This design was run with a modified .lib file in place of the original IHP SG13G2 PDK's. Gate delays, capacitances and power were changed (see the excerpt below), so these are not the results of the original IHP SG13G2. The PDK's .lef, .gds and wire RC files are unchanged.

==> src/rtl/t_flop_bank.sv <==
// Purpose : WIDTH-bit bank of T flip-flops with four modes: independent toggle, up count, down count, hold.
// Latency : every output is registered and updates one clk edge after its inputs are sampled.
// Backpressure: none; the bank accepts new inputs on every edge.
//
// Ports:
//   clk, rst          - clock and synchronous active-high reset
//   enable, mode, T   - global enable, mode (00 indep, 01 up, 10 down, 11 hold) and toggle inputs
//   load, D           - parallel-load strobe and data (load beats enable)
//   Q, Qbar           - state and its complement
//   tc, toggled       - registered wrap pulse and registered mask of bits toggled on the last edge
//   toggle_cnt        - saturating toggle-event count, present when TFF_TOGGLE_CNT_EN is defined,
//                       otherwise tied to zero (the port exists in both builds)
module t_flop_bank #(
  parameter int               WIDTH     = 4,
  parameter logic [WIDTH-1:0] RESET_VAL = '0,
  parameter int               CNT_W     = 8
) (
  input  logic             clk,
  input  logic             rst,
  input  logic             enable,
  input  logic [1:0]       mode,
  input  logic [WIDTH-1:0] T,
  input  logic             load,
  input  logic [WIDTH-1:0] D,
  output logic [WIDTH-1:0] Q,
  output logic [WIDTH-1:0] Qbar,
  output logic             tc,
  output logic [WIDTH-1:0] toggled,
  output logic [CNT_W-1:0] toggle_cnt
);

  localparam logic [1:0] MODE_INDEP = 2'b00;
  localparam logic [1:0] MODE_UP    = 2'b01;
  localparam logic [1:0] MODE_DOWN  = 2'b10;

  logic [WIDTH-1:0] q_q, q_d;
  logic             tc_q, tc_d;
  logic [WIDTH-1:0] toggled_q, toggled_d;
  logic [WIDTH-1:0] mask;
  logic             wrap;
  logic             carry;

  // Toggle mask for the current mode. In the counting modes a bit toggles when
  // T[0] is set and every lower bit is at its "carry" value (1 for up, 0 for down),
  // built as a running AND so no variable-width slice is needed.
  always_comb begin
    mask  = '0;
    wrap  = 1'b0;
    carry = 1'b0;
    case (mode)
      MODE_INDEP: mask = T;
      MODE_UP: begin
        carry = T[0];
        for (int i = 0; i < WIDTH; i++) begin
          mask[i] = carry;
          carry   = carry & q_q[i];
        end
        wrap = carry;  // T[0] and Q all-ones
      end
      MODE_DOWN: begin
        carry = T[0];
        for (int i = 0; i < WIDTH; i++) begin
          mask[i] = carry;
          carry   = carry & ~q_q[i];
        end
        wrap = carry;  // T[0] and Q all-zeros
      end
      default: mask = '0;
    endcase
  end

  // Priority: load over enable (reset is applied in the register block).
  always_comb begin
    q_d       = q_q;
    tc_d      = 1'b0;
    toggled_d = '0;
    if (load) begin
      q_d = D;
    end else if (enable) begin
      q_d       = q_q ^ mask;
      tc_d      = wrap;
      toggled_d = mask;
    end
  end

  always_ff @(posedge clk) begin
    if (rst) begin
      q_q       <= RESET_VAL;
      tc_q      <= 1'b0;
      toggled_q <= '0;
    end else begin
      q_q       <= q_d;
      tc_q      <= tc_d;
      toggled_q <= toggled_d;
    end
  end

`ifdef TFF_TOGGLE_CNT_EN
  logic [CNT_W-1:0] toggle_cnt_q, toggle_cnt_d;

  // Counts edges with a non-zero mask; saturates instead of wrapping. Load leaves it alone.
  always_comb begin
    toggle_cnt_d = toggle_cnt_q;
    if (!load && enable && (|mask) && (toggle_cnt_q != {CNT_W{1'b1}})) begin
      toggle_cnt_d = toggle_cnt_q + 1'b1;
    end
  end

  always_ff @(posedge clk) begin
    if (rst) begin
      toggle_cnt_q <= '0;
    end else begin
      toggle_cnt_q <= toggle_cnt_d;
    end
  end

  assign toggle_cnt = toggle_cnt_q;
`else
  assign toggle_cnt = '0;
`endif

  assign Q       = q_q;
  assign Qbar    = ~q_q;  // same register as Q, so never out of step
  assign tc      = tc_q;
  assign toggled = toggled_q;

endmodule

==> config.mk <==
export PLATFORM = ihp-sg13g2
export DESIGN_NAME = t_flop_bank
export DESIGN_NICKNAME = d
export VERILOG_FILES = /design/src/rtl/t_flop_bank.sv
export SDC_FILE = /design/constraint.sdc
export NUM_CORES = 1
export LEC_CHECK = 0
export BUFFER_PORTS_ARGS = -buffer_cell sg13g2_buf_4
export CAP_MARGIN = 40
export CORE_AREA = 22 22 85 88
export DETAILED_ROUTE_END_ITERATION = 8
export DIE_AREA = 0 0 107 110
export LIB_FILES = /design/modified/sg13g2_stdcell_typ_1p20V_25C.lib
export PLACE_DENSITY = 0.46
export SYNTH_ARGS = -nofsm -noshare
export SYNTH_HDL_FRONTEND = slang
export SYNTH_SLANG_ARGS = --single-unit
export TNS_END_PERCENT = 50
==> constraint.sdc <==
create_clock -name clk -period 1.7 [get_ports clk]
set_input_delay 0 -clock clk [delete_from_list [all_inputs] [get_ports clk]]
set_output_delay 0 -clock clk [all_outputs]
set_load 0.005 [all_outputs]
==> ihp-sg13g2_excerpts/config.mk <==
# From ihp-sg13g2/config.mk (excerpt)
# A value set with ?= is a default, which the design's own settings replace.
export DONT_USE_CELLS += \
sg13g2_lgcp_1 \
sg13g2_sighold \
sg13g2_slgcp_1 \
sg13g2_dfrbp_2
export MIN_ROUTING_LAYER    ?= Metal2
export MAX_ROUTING_LAYER    ?= Metal5
==> ihp-sg13g2_excerpts/tech.lef <==
# From ihp-sg13g2/lef/sg13g2_tech.lef (excerpt)
LAYER Metal2
  TYPE ROUTING ;
  DIRECTION VERTICAL ;
  PITCH 0.48 ;
  WIDTH 0.20 ;
END Metal2
LAYER Metal3
  TYPE ROUTING ;
  DIRECTION HORIZONTAL ;
  PITCH 0.42 ;
  WIDTH 0.20 ;
END Metal3
LAYER Metal4
  TYPE ROUTING ;
  DIRECTION VERTICAL ;
  PITCH 0.48 ;
  WIDTH 0.20 ;
END Metal4
LAYER Metal5
  TYPE ROUTING ;
  DIRECTION HORIZONTAL ;
  PITCH 0.42 ;
  WIDTH 0.20 ;
END Metal5
# From ihp-sg13g2/lef/sg13g2_stdcell.lef (excerpt)
SITE CoreSite
  CLASS CORE ;
  SIZE 0.48 BY 3.78 ;
END CoreSite
==> ihp-sg13g2_excerpts/setRC.tcl <==
# From ihp-sg13g2/setRC.tcl (excerpt)
# kohm/um and pF/um, for estimates until the routed wires are extracted.
set_layer_rc -layer Metal2 -resistance 2.53519E-03 -capacitance 1.69121E-04
set_layer_rc -layer Metal3 -resistance 1.54329E-03 -capacitance 1.82832E-04
set_layer_rc -layer Metal4 -resistance 6.31424E-04 -capacitance 1.66454E-04
set_layer_rc -layer Metal5 -resistance 6.84051E-04 -capacitance 8.57431E-05
set_wire_rc -signal -resistance 2.07259E-03 -capacitance 1.73072E-04
set_wire_rc -clock -resistance 2.48603E-03 -capacitance 1.44812E-04
==> ihp-sg13g2_excerpts/modified/cells.lib <==
/* modified .lib: these are not the original PDK's values */
/* Excerpt of the modified library that the flow read. Cells: for some kinds of gate, the type with
   the most total area after synthesis of run 1. It also covers part of the worst setup path after
   layout of run 1. Some of that path's arcs have their delay table, with only the index points near
   the path's slews and loads. Where several tables fit an arc's edges, the slowest sets its delay;
   tables that set no delay on this path are left out. The other tables are samples, cut to their
   first index points. Everything else is left out. */
/* /design/modified/sg13g2_stdcell_typ_1p20V_25C.lib (modified) */
library (sg13g2_stdcell_typ_1p20V_25C) {
  delay_model : table_lookup;
  capacitive_load_unit (1,pf);
  leakage_power_unit : "1pW";
  time_unit : "1ns";
  voltage_unit : "1V";
  nom_voltage : 1.2;
  power_lut_template (POWER_7x7ds1) {
    variable_1 : input_transition_time;
    variable_2 : total_output_net_capacitance;
  }
  lu_table_template (TIMING_DELAY_7x7ds1) {
    variable_1 : input_net_transition;
    variable_2 : total_output_net_capacitance;
  }
  power_lut_template (passive_POWER_7x1ds1) {
    variable_1 : input_transition_time;
  }
  cell (sg13g2_a21oi_1) {
    area : 9.072;
    cell_leakage_power : 185.453;
    pin (Y) {
      direction : "output";
      function : "!((A1*A2)+B1)";
      timing () {
        related_pin : "A2";
        timing_sense : negative_unate;
        timing_type : combinational;
        cell_rise (TIMING_DELAY_7x7ds1) {
          index_1 ("0.0186, 0.0966");
          index_2 ("0.001, 0.0234, 0.039");
          values ( \
            "0.0780226, 0.26476, 0.393053", \
            "0.118037, 0.311885, 0.440377" \
          );
        }
      }
      internal_power () {
        related_pin : "B1";
        rise_power (POWER_7x7ds1) {
          index_1 ("0.0186, 0.0966");
          index_2 ("0.001, 0.0234");
          values ( \
            "0.00169768, 0.0020364", \
            "0.00165268, 0.00184801" \
          );
        }
      }
    }
    pin (A1) {
      direction : "input";
      capacitance : 0.00340573;
    }
    pin (A2) {
      direction : "input";
      capacitance : 0.00344592;
    }
    pin (B1) {
      direction : "input";
      capacitance : 0.00325247;
    }
  }
  cell (sg13g2_and2_1) {
    area : 9.072;
    cell_leakage_power : 203.663;
    pin (X) {
      direction : "output";
      function : "(A*B)";
      timing () {
        related_pin : "A";
        timing_sense : positive_unate;
        timing_type : combinational;
        cell_rise (TIMING_DELAY_7x7ds1) {
          index_1 ("0.0186, 0.0966");
          index_2 ("0.001, 0.0234, 0.039");
          values ( \
            "0.112706, 0.229639, 0.303934", \
            "0.167428, 0.286017, 0.360182" \
          );
        }
      }
    }
    pin (A) {
      direction : "input";
      capacitance : 0.00266969;
    }
    pin (B) {
      direction : "input";
      capacitance : 0.00266293;
    }
  }
  cell (sg13g2_buf_1) {
    area : 7.2576;
    cell_leakage_power : 188.642;
    pin (X) {
      direction : "output";
      function : "A";
      timing () {
        related_pin : "A";
        timing_sense : positive_unate;
        timing_type : combinational;
        cell_rise (TIMING_DELAY_7x7ds1) {
          index_1 ("0.0186, 0.0966, 0.174");
          index_2 ("0.001, 0.0234");
          values ( \
            "0.0949287, 0.220252", \
            "0.158481, 0.285025", \
            "0.198235, 0.326188" \
          );
        }
      }
    }
    pin (A) {
      direction : "input";
      capacitance : 0.002535;
    }
  }
  cell (sg13g2_dfrbpq_1) {
    area : 48.9888;
    cell_leakage_power : 571.778;
    pin (Q) {
      direction : "output";
      function : "IQ";
    }
    pin (CLK) {
      direction : "input";
      capacitance : 0.00235423;
      internal_power () {
        rise_power (passive_POWER_7x1ds1) {
          index_1 ("0.0186, 0.0966, 0.174");
          values ( \
            "0.00839557, 0.00810198, 0.00812204" \
          );
        }
      }
    }
    pin (D) {
      direction : "input";
      capacitance : 0.00120668;
    }
    pin (RESET_B) {
      direction : "input";
      capacitance : 0.00432366;
    }
    ff (IQ,IQN) {
      clear : "RESET_B'";
      clocked_on : "CLK";
      next_state : "D";
    }
  }
  cell (sg13g2_dfrbpq_2) {
    area : 50.8032;
    pin (Q) {
      direction : "output";
      function : "IQ";
      timing () {
        related_pin : "CLK";
        timing_sense : non_unate;
        timing_type : rising_edge;
        cell_rise (TIMING_DELAY_7x7ds1) {
          index_1 ("0.0186, 0.0966, 0.174, 0.3294");
          index_2 ("0.001, 0.0468");
          values ( \
            "0.271316, 0.387577", \
            "0.332145, 0.448392", \
            "0.373758, 0.489979", \
            "0.43595, 0.552119" \
          );
        }
      }
    }
    pin (CLK) {
      direction : "input";
      capacitance : 0.0023622;
    }
    pin (D) {
      direction : "input";
      capacitance : 0.00120979;
    }
    pin (RESET_B) {
      direction : "input";
      capacitance : 0.00436111;
    }
    ff (IQ,IQN) {
      clear : "RESET_B'";
      clocked_on : "CLK";
      next_state : "D";
    }
  }
  cell (sg13g2_inv_1) {
    area : 5.4432;
    cell_leakage_power : 96.3949;
    pin (Y) {
      direction : "output";
      function : "!(A)";
      timing () {
        related_pin : "A";
        timing_sense : negative_unate;
        timing_type : combinational;
        cell_rise (TIMING_DELAY_7x7ds1) {
          index_1 ("0.0186, 0.0966");
          index_2 ("0.001, 0.0234");
          values ( \
            "0.0228268, 0.0942356", \
            "0.0442151, 0.141391" \
          );
        }
      }
    }
    pin (A) {
      direction : "input";
      capacitance : 0.00278143;
    }
  }
  cell (sg13g2_nand3_1) {
    area : 9.072;
    cell_leakage_power : 79.3382;
    pin (Y) {
      direction : "output";
      function : "!(A*B*C)";
      timing () {
        related_pin : "A";
        timing_sense : negative_unate;
        timing_type : combinational;
        cell_fall (TIMING_DELAY_7x7ds1) {
          index_1 ("0.0966, 0.174, 0.3294");
          index_2 ("0.001, 0.0234");
          values ( \
            "0.0992715, 0.310426", \
            "0.122455, 0.36083", \
            "0.154649, 0.445026" \
          );
        }
      }
    }
    pin (A) {
      direction : "input";
      capacitance : 0.00336933;
    }
    pin (B) {
      direction : "input";
      capacitance : 0.0035211;
    }
    pin (C) {
      direction : "input";
      capacitance : 0.00348563;
    }
  }
  cell (sg13g2_nor2_1) {
    area : 7.2576;
    cell_leakage_power : 82.0943;
    pin (Y) {
      direction : "output";
      function : "!(A+B)";
    }
    pin (A) {
      direction : "input";
      capacitance : 0.00310149;
    }
    pin (B) {
      direction : "input";
      capacitance : 0.00297744;
    }
  }
  cell (sg13g2_nor4_2) {
    area : 21.7728;
    pin (Y) {
      direction : "output";
      function : "!(A+B+C+D)";
      timing () {
        related_pin : "D";
        timing_sense : negative_unate;
        timing_type : combinational;
        cell_rise (TIMING_DELAY_7x7ds1) {
          index_1 ("0.174, 0.3294");
          index_2 ("0.001, 0.0468");
          values ( \
            "0.134689, 0.506758", \
            "0.166938, 0.581003" \
          );
        }
      }
    }
    pin (A) {
      direction : "input";
      capacitance : 0.00587406;
    }
    pin (B) {
      direction : "input";
      capacitance : 0.0058315;
    }
    pin (C) {
      direction : "input";
      capacitance : 0.0057855;
    }
    pin (D) {
      direction : "input";
      capacitance : 0.00564465;
    }
  }
  cell (sg13g2_o21ai_1) {
    area : 9.072;
    cell_leakage_power : 178.562;
    pin (Y) {
      direction : "output";
      function : "!((A1+A2)*B1)";
      timing () {
        related_pin : "A1";
        timing_sense : negative_unate;
        timing_type : combinational;
        cell_rise (TIMING_DELAY_7x7ds1) {
          index_1 ("0.0186, 0.0966, 0.174");
          index_2 ("0.001, 0.0234, 0.039");
          values ( \
            "0.0715204, 0.239281, 0.354153", \
            "0.102023, 0.273954, 0.389129", \
            "0.121856, 0.303629, 0.419225" \
          );
        }
      }
    }
    pin (A1) {
      direction : "input";
      capacitance : 0.00357384;
    }
    pin (A2) {
      direction : "input";
      capacitance : 0.00354104;
    }
    pin (B1) {
      direction : "input";
      capacitance : 0.00340221;
    }
  }
  cell (sg13g2_tiehi) {
    area : 7.2576;
    cell_leakage_power : 73.7439;
    pin (L_HI) {
      direction : "output";
      function : "1";
    }
  }
  cell (sg13g2_xnor2_1) {
    area : 14.5152;
    cell_leakage_power : 278.517;
    pin (Y) {
      direction : "output";
      function : "!(A^B)";
      timing () {
        related_pin : "B";
        timing_sense : positive_unate;
        timing_type : combinational;
        when : "A";
        cell_fall (TIMING_DELAY_7x7ds1) {
          index_1 ("0.0966, 0.174, 0.3294");
          index_2 ("0.001, 0.0234");
          values ( \
            "0.104998, 0.199597", \
            "0.125995, 0.221764", \
            "0.156101, 0.254534" \
          );
        }
      }
      internal_power () {
        related_pin : "B";
        rise_power (POWER_7x7ds1) {
          index_1 ("0.0186, 0.0966, 0.174");
          index_2 ("0.001, 0.0234, 0.039");
          values ( \
            "0.00970469, 0.00966435, 0.00944418", \
            "0.00929331, 0.00948565, 0.00943891", \
            "0.00930012, 0.00950265, 0.00943557" \
          );
        }
      }
    }
    pin (A) {
      direction : "input";
      capacitance : 0.00663371;
    }
    pin (B) {
      direction : "input";
      capacitance : 0.00600421;
    }
  }
}
# results with the modified .lib
Word-level counts from Yosys, hierarchy flattened
Cells that the tools add are included.
- bits in read-only memories: 0
- memory bits (writable): 0
- flip-flop bits (word level): 9
- bits in latches: 0
- memories kept: 0
- div/mod/pow operators: 0
- multiplexer cells: 4
- magnitude comparators: 0
- bitwise gates (word level): 15
- shifts and indexed selects: 0
- multipliers: 0
- reductions and logical operators: 3
- eq/ne operators: 2
- add/sub/neg operators: 0
- operators with widths (cell ; count):
    4-bit one-hot mux with 3 select lines ; 1
    1-bit AND ; 8
    4-bit 2-to-1 mux ; 2
    1-bit inverter ; 5
    4-bit inverter ; 1
    4-bit XOR ; 1
    3-bit OR reduction ; 1
    2-bit by 1-bit == test with 1-bit output, second input constant ; 1
    2-bit == test, second input constant ; 1
    2-bit zero test ; 1
    1-bit one-hot mux with 2 select lines ; 1
    2-bit nonzero test ; 1

Depth between registers and ports, before layout
Gate-level depths: netlist of run 1.
- word-level depth: 8
- depth in mapped cells: 5
- gate-level depth less buffers: 5

Worst setup path after synthesis of run 1
No wires, ideal clock.
- path kind: register to register
- start point: register q_q[0], in the netlist Q[0]
- end point: register q_q[3], in the netlist Q[3]
- path slack: 0.292 ns
- stages on the path, launching flop included: 6
- library setup time: 0.210 ns
- buffers on the path: 0
- data arrival time: 1.199 ns
- period minus slack after synthesis: 1.408 ns
- cell sequence: dfrbpq_1 nand3_1 nor4_2 a221oi_1 xnor2_1 a21oi_1
- longest elaborated chain between the ends: 8
- elaborated cells between the ends (all ways): 11
- those cells by class: mux: 3; bitwise: 8
- RTL lines (item ; RTL line ; RTL):
    from (decl) ; 36 ; logic [WIDTH-1:0] q_q, q_d;
    from (signal assigned) ; 92 ; q_q <= q_d;
    1-bit inverter ; 64 ; carry = carry & ~q_q[i];
    1-bit AND (3 in series) ; 64 ;
    4-bit one-hot mux with 3 select lines (*) ; 50 ; case (mode)
    4-bit XOR (*) ; 80 ; q_d = q_q ^ mask;
    4-bit 2-to-1 mux (*) ; 79 ; end else if (enable) begin
    4-bit 2-to-1 mux (*) ; 77 ; if (load) begin
Mark *: on every way between the ends. The rest lies on a longest branch, timed or not. The select of a mux whose other input is x is not followed.
A chain may end at the register's enable or synchronous reset.

Final worst setup path of run 1
Same ends and word-level chain as after synthesis.

Cells and area after synthesis of run 1, for the excerpt's cell types
- instances and area (cell ; count ; area of all instances (um^2)):
    dfrbpq_1 ; 9 ; 440.9
    a21oi_1 ; 8 ; 72.6
    xnor2_1 ; 5 ; 72.6
    buf_1 ; 8 ; 58.1
    nor2_1 ; 6 ; 43.5
    inv_1 ; 7 ; 38.1
    nand3_1 ; 4 ; 36.3
    o21ai_1 ; 4 ; 36.3
    nor4_2 ; 1 ; 21.8
    and2_1 ; 2 ; 18.1
    tiehi ; 1 ; 7.3
    other types (9) ; 16 ; 156.0
    all cells ; 71 ; 1001.5

Slew, load and delay along the final worst setup path of run 1
Extracted parasitics: loads include the wires, and delays are computed at the effective capacitance, not at the whole load.
- path kind: register to register
- launch clock arrival: 0.3309 ns
- arcs (cell ; arc ; transitions ; wire delay to the input (ns) ; slew at the input (ns) ; load (pF) ; arc delay (ns)):
    dfrbpq_2 ; CLK to Q ; rise to rise ; 0.0000 ; 0.1096 ; 0.0312 ; 0.4157
    nand3_1 ; A to Y ; rise to fall ; 0.0002 ; 0.1200 ; 0.0117 ; 0.2108
    nor4_2 ; D to Y ; fall to rise ; 0.0001 ; 0.1825 ; 0.0146 ; 0.2478
    a221oi_1 ; A2 to Y ; rise to fall ; 0.0001 ; 0.2470 ; 0.0064 ; 0.2254
    xnor2_1 ; B to Y ; fall to fall ; 0.0000 ; 0.1586 ; 0.0041 ; 0.1352
    a21oi_1 ; A2 to Y ; fall to rise ; 0.0000 ; 0.0571 ; 0.0030 ; 0.1145
- data arrival time: 1.6808 ns
- data required time: 1.8231 ns
- path slack: 0.1423 ns

# results with the modified .lib
==> impl_metrics.yaml, run 1 <==
critical_path:
  cp_max_fo: 6
  r2r-end: "Q[3]"
  crit_start: "Q[0]"
  arrival_ns: 1.68
  cp.required_ns: 1.82
  critPathCapture: "Q[3]"
  critPathKind: "register to register"
  start_kind: "register"
  reg2reg_slack_ns: 0.14
  crit_path_end_kind: "register"
  reg2reg_depth: 5
  reg2reg_from: "Q[0]"
route:
  ant_nets: 0
  drc: 0
  wl_per_cell_um: 21.9
  drt_first_iter_violations: 54
  dr.pass1.iters: 4
  wl_um: 2570
  vias_per_cell: 4.68
  vias: 547
die:
  core_um2: 4040
  io_pins: 35
  die_w_um: 107
  taps: 0
  dieHeight_um: 110
  die-area_um2: 11800
  start_util_pct: 24.8
  rows: 17
synthesis:
  ys_seq_area_share_pct: 44.0
  synth.area.top_cells: "dfrbpq_1, a21oi_1, xnor2_1"
  synth_xor_area_share_pct: 7.25
  yosys_warnings: 1
  yosys.cell_count.top_type: "dfrbpq_1"
  synth_top_area_share_pct: 44.0
  synth_compound_area_share_pct: 15.0
  synth_comb_area_leader: "simple AND/OR/NAND/NOR gates"
  ys.flop_type: "dfrbpq_1"
  ys_ff_latch: 9
  muxShareOfSynthArea_pct: 0
  synth_area_per_cell_um2: 14.1
  synth_area_um2: 1000
  syn_inst: 71
  ys_types: 20
  ys_top_cells_by_count: "dfrbpq_1, a21oi_1, buf_1"
  synth.largest_area_cell: "dfrbpq_1"
  synthSimpleGateAreaFrac_pct: 22.6
clock_tree:
  clkSinkCount: 9
  ctsHtreeMaxLevel: 1
  cts_tree: "built"
  clock-root-buffer: "buf_2"
  clock_path_buffers: 2
  cts.clk_slew.worst_paths_ns: 0.11
  clock_latency_ns: 0.33
  cts_setup_buffers: 0
  numCtsBuffers: 3
placed_design:
  pre_cts_ws_ns: 0.138
  dp_hpwl_um: 2120
  numPortBuffers: 26
  gp_congestion: 0.505
sta:
  drv_slew: 0
  finalCriticalPeriod_ns: 1.56
  rsz0062_at_grt: "false"
  skew_ns: 0.0104
  relSlewSlack_pct: 86.4
  hold_viol: 0
  fin_crit_sh_pct: 91.6
  setup_slack_ns: 0.142
  finalSetupViolCount: 0
  whs_ns: 0.0495
  drv_fanout: 0
  fmax_mhz: 642
  setup_tns_ns: 0
  tightest_slew_ns: 0.340
grt:
  grt_pass1_vias: 607
  grt_pass1_wl_um: 4100
  overflow: 0
  grt_max_degree: 9
  grtUsageTotal_pct: 3.36
  antenna_found_initial: 0
final_layout:
  drive_gt1_share_pct: 26.5
  finalNetCount: 132
  final_core_util_pct: 39.9
  antenna_cells: 0
  multi_input_area_um2: 450
  areaGrowthSynthToFinish_pct: 61.1
  seq_area_um2: 443
  n_fill_cell: 278
hold_path:
  hold_class: "primary input to register"
  hold_depth: 3
run_status:
  outcome: "finished, final reports clean"
power_and_ir_drop:
  power_density_nw_per_um2: 243
  ir_worst_vdd_mv: 1.06
  leakagePower_nw: 207
run:
  drv_cap: 0
layout make-up:
cell class / count / area share [%]
flip-flops and latches: 9 / 27.4
multi-input cells: 45 / 27.9
inverters: 7 / 2.36
clock buffers: 4 / 2.14
repair buffers: 35 / 32.5
tie cells: 17 / 7.65
sequential cells by signal, summed over array words and instances (netlist names):
signal   count
Q            4
tc           1
toggled      4
cell usage in the layout, fill, tap and decap left out, drive strengths merged:
master       Yosys  final
nor3             2      2
nand3            4      4
nor2b            2      2
a221oi           2      2
a21o             1      1
dlygate4sd3      0      9
nand2            4      4
nor2             6      6
nand2b           2      2
tiehi            1      9
a21oi            8      8
buf              8     30
o21ai            4      4
dfrbpq           9      9
and2             2      2
and3             1      1
tielo            1      8
xnor2            5      5
nand4            1      1
nor4             1      1
inv              7      7
critical path, stage by stage (launching register included):
cell and delay (ns):
dfrbpq_2 0.42, nand3_1 0.21, nor4_2 0.25, a221oi_1 0.23, xnor2_1 0.14, a21oi_1 0.11
repair_timing:
action / 4_1_cts / 5_1_grt
hold buffers: 9 / 0
endpoints found under the setup margin: 0 / 1
resized for setup: 0 / 1
hold endpoints to repair: 6 / 0
metrics by stage:
stage	std cells	cell area [µm²]	total power [mW]
floorplan	86	1110	0.267
finish	117	1610	0.392
CTS	117	1610	0.399
global route	117	1610	0.418
detailed placement	104	1430	0.307
global placement	104	1430	0.307
worst min-delay path by stage:
stage,endpoint,slack (ns),start
after global routing,toggled[3],0.02,T[3]
final,toggled[3],0.05,T[3]
after floorplan,Q[0],0.08,rst
after CTS,toggled[3],0.03,T[3]
after global placement,Q[0],0.24,rst
after detailed placement,Q[0],0.24,rst
where the power goes:
group	internal (mW)	switching [mW]
Combinational	0.0462	0.0383
Sequential	0.222	0.00615
Clock	0.0345	0.0452
cells by family (layout without fill, tap and decap cells):
group / Yosys count / in the layout
buffers and inverters: 15 / 46
AO/OA/AOI/OAI: 15 / 15
AND/OR/NAND/NOR: 25 / 25
flip-flops: 9 / 9
other: 2 / 17
XOR/XNOR: 5 / 5
routing by layer:
| layer | up-vias | routed length, µm | GRT usage (%) |
|---|---|---|---|
| Metal1 | 311 | - | - |
| Metal2 | 227 | 1320 | 8.25 |
| Metal3 | 9 | 1210 | 5.48 |
| Metal4 | 0 | 37 | 0 |
| Metal5 | - | 0 | 0 |
No activity file was read; power rests on OpenSTA's default activity.
==> run 2, diff against run 1 <==
--- a/config.mk
+++ b/config.mk
@@ -12,6 +12,7 @@
 export DIE_AREA = 0 0 107 110
 export LIB_FILES = /design/modified/sg13g2_stdcell_typ_1p20V_25C.lib
 export PLACE_DENSITY = 0.46
+export SETUP_SLACK_MARGIN = 0.5
 export SYNTH_ARGS = -nofsm -noshare
 export SYNTH_HDL_FRONTEND = slang
 export SYNTH_SLANG_ARGS = --single-unit
==> constraint.sdc (replaced) <==
create_clock -name clk -period 2 [get_ports clk]
set_input_delay 0 -clock clk [delete_from_list [all_inputs] [get_ports clk]]
set_output_delay 0 -clock clk [all_outputs]
set_load 0.005 [all_outputs]
# results with the modified .lib
==> impl_metrics.yaml, run 2 (synthesized netlist as in run 1, its figures left out) <==
run_status:
  outcome: "finished, final reports clean"
die:
  core_um2: 4040
  die_w_um: 107
  rows: 17
  io_pins: 35
  dieHeight_um: 110
  start_util_pct: 24.8
  die-area_um2: 11800
  taps: 0
critical_path:
  start_kind: "register"
  crit_path_end_kind: "register"
  reg2reg_from: "Q[1]"
  cp_max_fo: 4
  critPathKind: "register to register"
  r2r-end: "Q[3]"
  cp.required_ns: 2.13
  reg2reg_slack_ns: 0.52
  arrival_ns: 1.61
  reg2reg_depth: 5
  crit_start: "Q[1]"
hold_path:
  hold_end: "toggled[3]"
  hold_depth: 3
  holdCritStartpoint: "T[3]"
  hold_class: "primary input to register"
grt:
  overflow: 0
  antenna_found_initial: 0
  grtUsagemetal2_pct: 8.33
  grt_pass1_wl_um: 4120
  busiest_layer: "Metal2"
  grt_pass1_vias: 613
  grtUsageTotal_pct: 3.37
  metal4_usage_pct: 0
  grt_util_metal3_pct: 5.45
  grt_max_degree: 9
clock_tree:
  numCtsBuffers: 3
  clkSinkCount: 9
  clock_latency_ns: 0.33
  cts_tree: "built"
  clock-root-buffer: "buf_2"
  clock_path_buffers: 2
  cts.clk_slew.worst_paths_ns: 0.11
  ctsHtreeMaxLevel: 1
placed_design:
  dpl_cell_area_um2: 1430
  numPortBuffers: 26
  dp_hpwl_um: 2120
  gp_congestion: 0.505
sta:
  drv_fanout: 0
  tightest_slew_ns: 0.329
  drv_slew: 0
  fmax_mhz: 675
  setup_tns_ns: 0
  skew_ns: 0.0116
  rsz0062_at_grt: "true"
  hold_viol: 0
  finalSetupViolCount: 0
  fin_crit_sh_pct: 74.0
  relSlewSlack_pct: 86.9
  finalCriticalPeriod_ns: 1.48
route:
  drc: 0
  vias: 557
  routed-wl-metal4_um: 38
  wl_metal3_um: 1200
  wl_per_cell_um: 21.6
  wl_um: 2590
  vias_per_cell: 4.64
  dr.pass1.iters: 4
  drt_first_iter_violations: 30
  wl_metal2_um: 1350
  ant_nets: 0
run:
  drv_cap: 0
final_layout:
  n_fill_cell: 274
  finalNetCount: 135
  final_common_cell: "buf_4"
  design_area_um2: 1640
  areaGrowthSynthToFinish_pct: 64.1
  drive_gt1_share_pct: 28.3
  antenna_cells: 0
  final_cell_mix: "buf_4, tiehi, dlygate4sd3_1"
power_and_ir_drop:
  p_total_uw: 336
  power_density_nw_per_um2: 204
  ir_worst_vdd_mv: 0.916
  leakagePower_nw: 205
-- run 2: what timing repair did --
item	in CTS	in global routing
resized for setup	2	2
hold buffers	9	0
setup buffers	3	0
pin swaps	3	3
setup endpoints to repair	1	5
hold endpoints to repair	6	0
cloned	0	0
-- run 2: per-layer routing --
metal   vias to the layer above  share of wire, %
Metal1                      317                 -
Metal2                      231                52
Metal3                        9                46
Metal4                        0               1.5
Metal5                        -                 0
-- run 2: how the worst max path moves through the flow --
stage / depth (start not counted) / endpoint
after CTS: 5 / Q[3]
final: 5 / Q[3]
after global routing: 5 / Q[3]
after floorplan: 5 / Q[3]
after detailed placement: 5 / Q[3]
after global placement: 5 / Q[3]
-- run 2: critical path, cell delays in order, from the launching register on --
cell	delay, ns
dfrbpq_2	0.39
inv_1	0.13
nor4_2	0.28
a221oi_1	0.22
xnor2_1	0.13
a21oi_1	0.11
-- run 2: power by group --
group | internal [mW] | switching, mW | total (mW)
sequential | 0.189 | 0.00452 | 0.194
clock | 0.0294 | 0.0390 | 0.0685
combinational | 0.0399 | 0.0336 | 0.0735
-- run 2: layout make-up --
cell class | count | area (µm²) | area share, %
repair buffers | 38 | 546 | 33.2
multi-input cells | 45 | 455 | 27.7
flip-flops and latches | 9 | 446 | 27.2
tie cells | 17 | 123 | 7.51
inverters | 7 | 38.1 | 2.32
clock buffers | 4 | 34.5 | 2.10
-- run 2: per-stage QoR --
step / setup WS (ns) / instances / utilization, % / hold WS, ns
6_report: 0.519 / 120 / 40.7 / 0.0451
5_1_grt: 0.416 / 120 / 40.7 / 0.0222
4_1_cts: 0.488 / 120 / 40.5 / 0.0298
3_5_place_dp: 0.438 / 104 / 35.4 / 0.243
3_3_place_gp: 0.493 / 104 / 35.4 / 0.242
2_1_floorplan: 0.592 / 86 / - / 0.0828
==> run 3, diff against run 2 <==
--- a/config.mk
+++ b/config.mk
@@ -5,6 +5,7 @@
 export SDC_FILE = /design/constraint.sdc
 export NUM_CORES = 1
 export LEC_CHECK = 0
+export ABC_AREA = 1
 export BUFFER_PORTS_ARGS = -buffer_cell sg13g2_buf_4
 export CAP_MARGIN = 40
 export CORE_AREA = 22 22 85 88
==> constraint.sdc (replaced) <==
create_clock -name clk -period 1.4 [get_ports clk]
set_input_delay 0 -clock clk [delete_from_list [all_inputs] [get_ports clk]]
set_output_delay 0 -clock clk [all_outputs]
set_load 0.005 [all_outputs]
# results with the modified .lib
==> impl_metrics.yaml, run 3 <==
sta:
  whs_ns: -0.0266
  tightest_slew_ns: 0.217
  rsz0062_at_grt: "true"
  drv_fanout: 0
  relSlewSlack_pct: 91.3
  fin_crit_sh_pct: 102
  fmax_mhz: 701
  finalCriticalPeriod_ns: 1.43
  finalSetupViolCount: 3
  drv_slew: 0
  setup_slack_ns: -0.0274
  skew_ns: 0.00438
  hold_viol: 2
synthesis:
  yosys_warnings: 1
  ys_ff_latch: 9
  synth_area_um2: 1000
  synth.largest_area_cell: "dfrbpq_1"
  ys.flop_type: "dfrbpq_1"
  syn_inst: 74
  synth_area_per_cell_um2: 13.6
  yosys.cell_count.top_type: "nand2_1"
  ys_seq_area_share_pct: 43.9
  synth.area.top_cells: "dfrbpq_1, nand2_1, buf_1"
  ys_types: 19
  ys_top_cells_by_count: "nand2_1, dfrbpq_1, buf_1"
  synth_top_area_share_pct: 43.9
die:
  io_pins: 35
  dieHeight_um: 110
  taps: 0
  core_um2: 4040
  rows: 17
  die-area_um2: 11800
  start_util_pct: 24.8
  die_w_um: 107
placed_design:
  gp_congestion: 0.545
  numPortBuffers: 26
  dp_hpwl_um: 2170
  dpl_cell_area_um2: 1460
grt:
  grtUsageTotal_pct: 3.37
  overflow: 0
  grt_pass1_wl_um: 4110
  grt_pass1_vias: 605
  grt_max_degree: 8
  antenna_found_initial: 0
critical_path:
  critPathMostFrequentCell: "nor2b_1"
  start_kind: "register"
  arrival_ns: 1.56
  cp.required_ns: 1.54
  worstPathBufferInverterCount: 0
  critPathKind: "register to register"
  cp_slowest_cell: "dfrbpq_2"
  crit_chain: "nand2_2 -> nor2_2 -> nand3_1 -> nor2b_2 -> xnor2_1 -> nor2b_1 -> nor2b_1 -> nor2b_1"
  cp_max_fo: 3
  crit_path_end_kind: "register"
  cpPeakStageDelay_ns: 0.38
  cpLargestDelayFamily: "simple AND/OR/NAND/NOR gates"
final_layout:
  final_cell_mix: "buf_4, buf_8, tiehi"
  final_core_util_pct: 42.5
  n_fill_cell: 274
  seq_area_um2: 452
  drive_gt1_share_pct: 41.0
  finalNetCount: 137
  areaGrowthSynthToFinish_pct: 71.2
  final_common_cell: "buf_4"
  design_area_um2: 1720
  multi_input_area_um2: 461
  antenna_cells: 0
clock_tree:
  cts_tree: "built"
  ctsHtreeMaxLevel: 1
  clock_path_buffers: 2
  clkSinkCount: 9
  clock_latency_ns: 0.33
  holdBufCountCts: 1
  clock-root-buffer: "buf_2"
  cts.clk_slew.worst_paths_ns: 0.11
  numCtsBuffers: 3
run:
  drv_cap: 0
power_and_ir_drop:
  power_density_nw_per_um2: 287
  ir_worst_vdd_mv: 4.33
  leakagePower_nw: 202
  p_total_uw: 494
route:
  vias: 543
  vias_per_cell: 4.45
  ant_nets: 0
  wl_metal2_um: 1380
  wl_metal3_um: 1170
  drc: 0
  dr.pass1.iters: 2
  wl_per_cell_um: 21.4
  routed-wl-metal4_um: 51
  drt_first_iter_violations: 9
  wl_um: 2610
run_status:
  violations: "negative hold slack, negative setup slack"
  outcome: "finished, violations left"
hold_path:
  hold_class: "primary input to register"
-- run 3: what timing repair did --
item                       4_1_cts  5_1_grt
pin swaps                        3        5
gates resized for setup         17        8
setup buffers                    7        0
setup endpoints to repair       16       20
hold endpoints to repair         4        2
-- run 3: cell families after synthesis --
logic type,share of synthesized area [%]
other,1.45
AOI/OAI and AO/OA,10.1
buffers and inverters,10.7
DFF,43.9
xor gates and xnor gates,5.79
and+or+nand+nor,28.0
-- run 3: worst paths after layout --
path	slack, ns	to	startpoint	cells past startpoint
max reg2reg	-0.03	Q[3]	Q[0]	8
max	-0.03	Q[3]	Q[0]	8
min	-0.03	toggled[0]	T[0]	3
min reg2reg	0.55	tc	Q[3]	1
-- run 3: per-layer routing --
layer   vias up  part of all wire [%]  global-route usage (%)
Metal1      318                     -                       -
Metal2      214                    53                    8.50
Metal3       11                    45                    5.32
Metal4        0                   2.0                       0
Metal5        -                     0                       0
-- run 3: area by class of cell --
type	count	share of cell area [%]
Multi-Input combinational cell	47	26.8
Clock buffer	4	2.01
Timing Repair Buffer	37	34.2
Inverter	8	3.48
Sequential cell	9	26.3
Tie cell	17	7.18
-- run 3: metrics by stage --
step | worst slack (ns) | setup TNS [ns] | instances
finish | -0.0274 | -0.0522 | 122
global route | -0.165 | -0.537 | 122
CTS | -0.00991 | -0.00991 | 122
detailed placement | 0.0290 | 0 | 110
global placement | 0.0621 | 0 | 110
floorplan | 0.117 | 0 | 89
-- run 3: report_power, final --
part | total [mW] | switching [mW] | internal (mW)
Combinational | 0.117 | 0.0502 | 0.0667
Clock | 0.0965 | 0.0544 | 0.0419
Sequential | 0.280 | 0.00941 | 0.271
Total | 0.494 | 0.114 | 0.379
-- run 3: worst register-to-register path: cells and delay by family, from the launching register on --
family | cells | stage delay (ns)
XOR/XNOR | 1 | 0.10
flip-flops | 1 | 0.38
AND/OR/NAND/NOR | 7 | 0.77
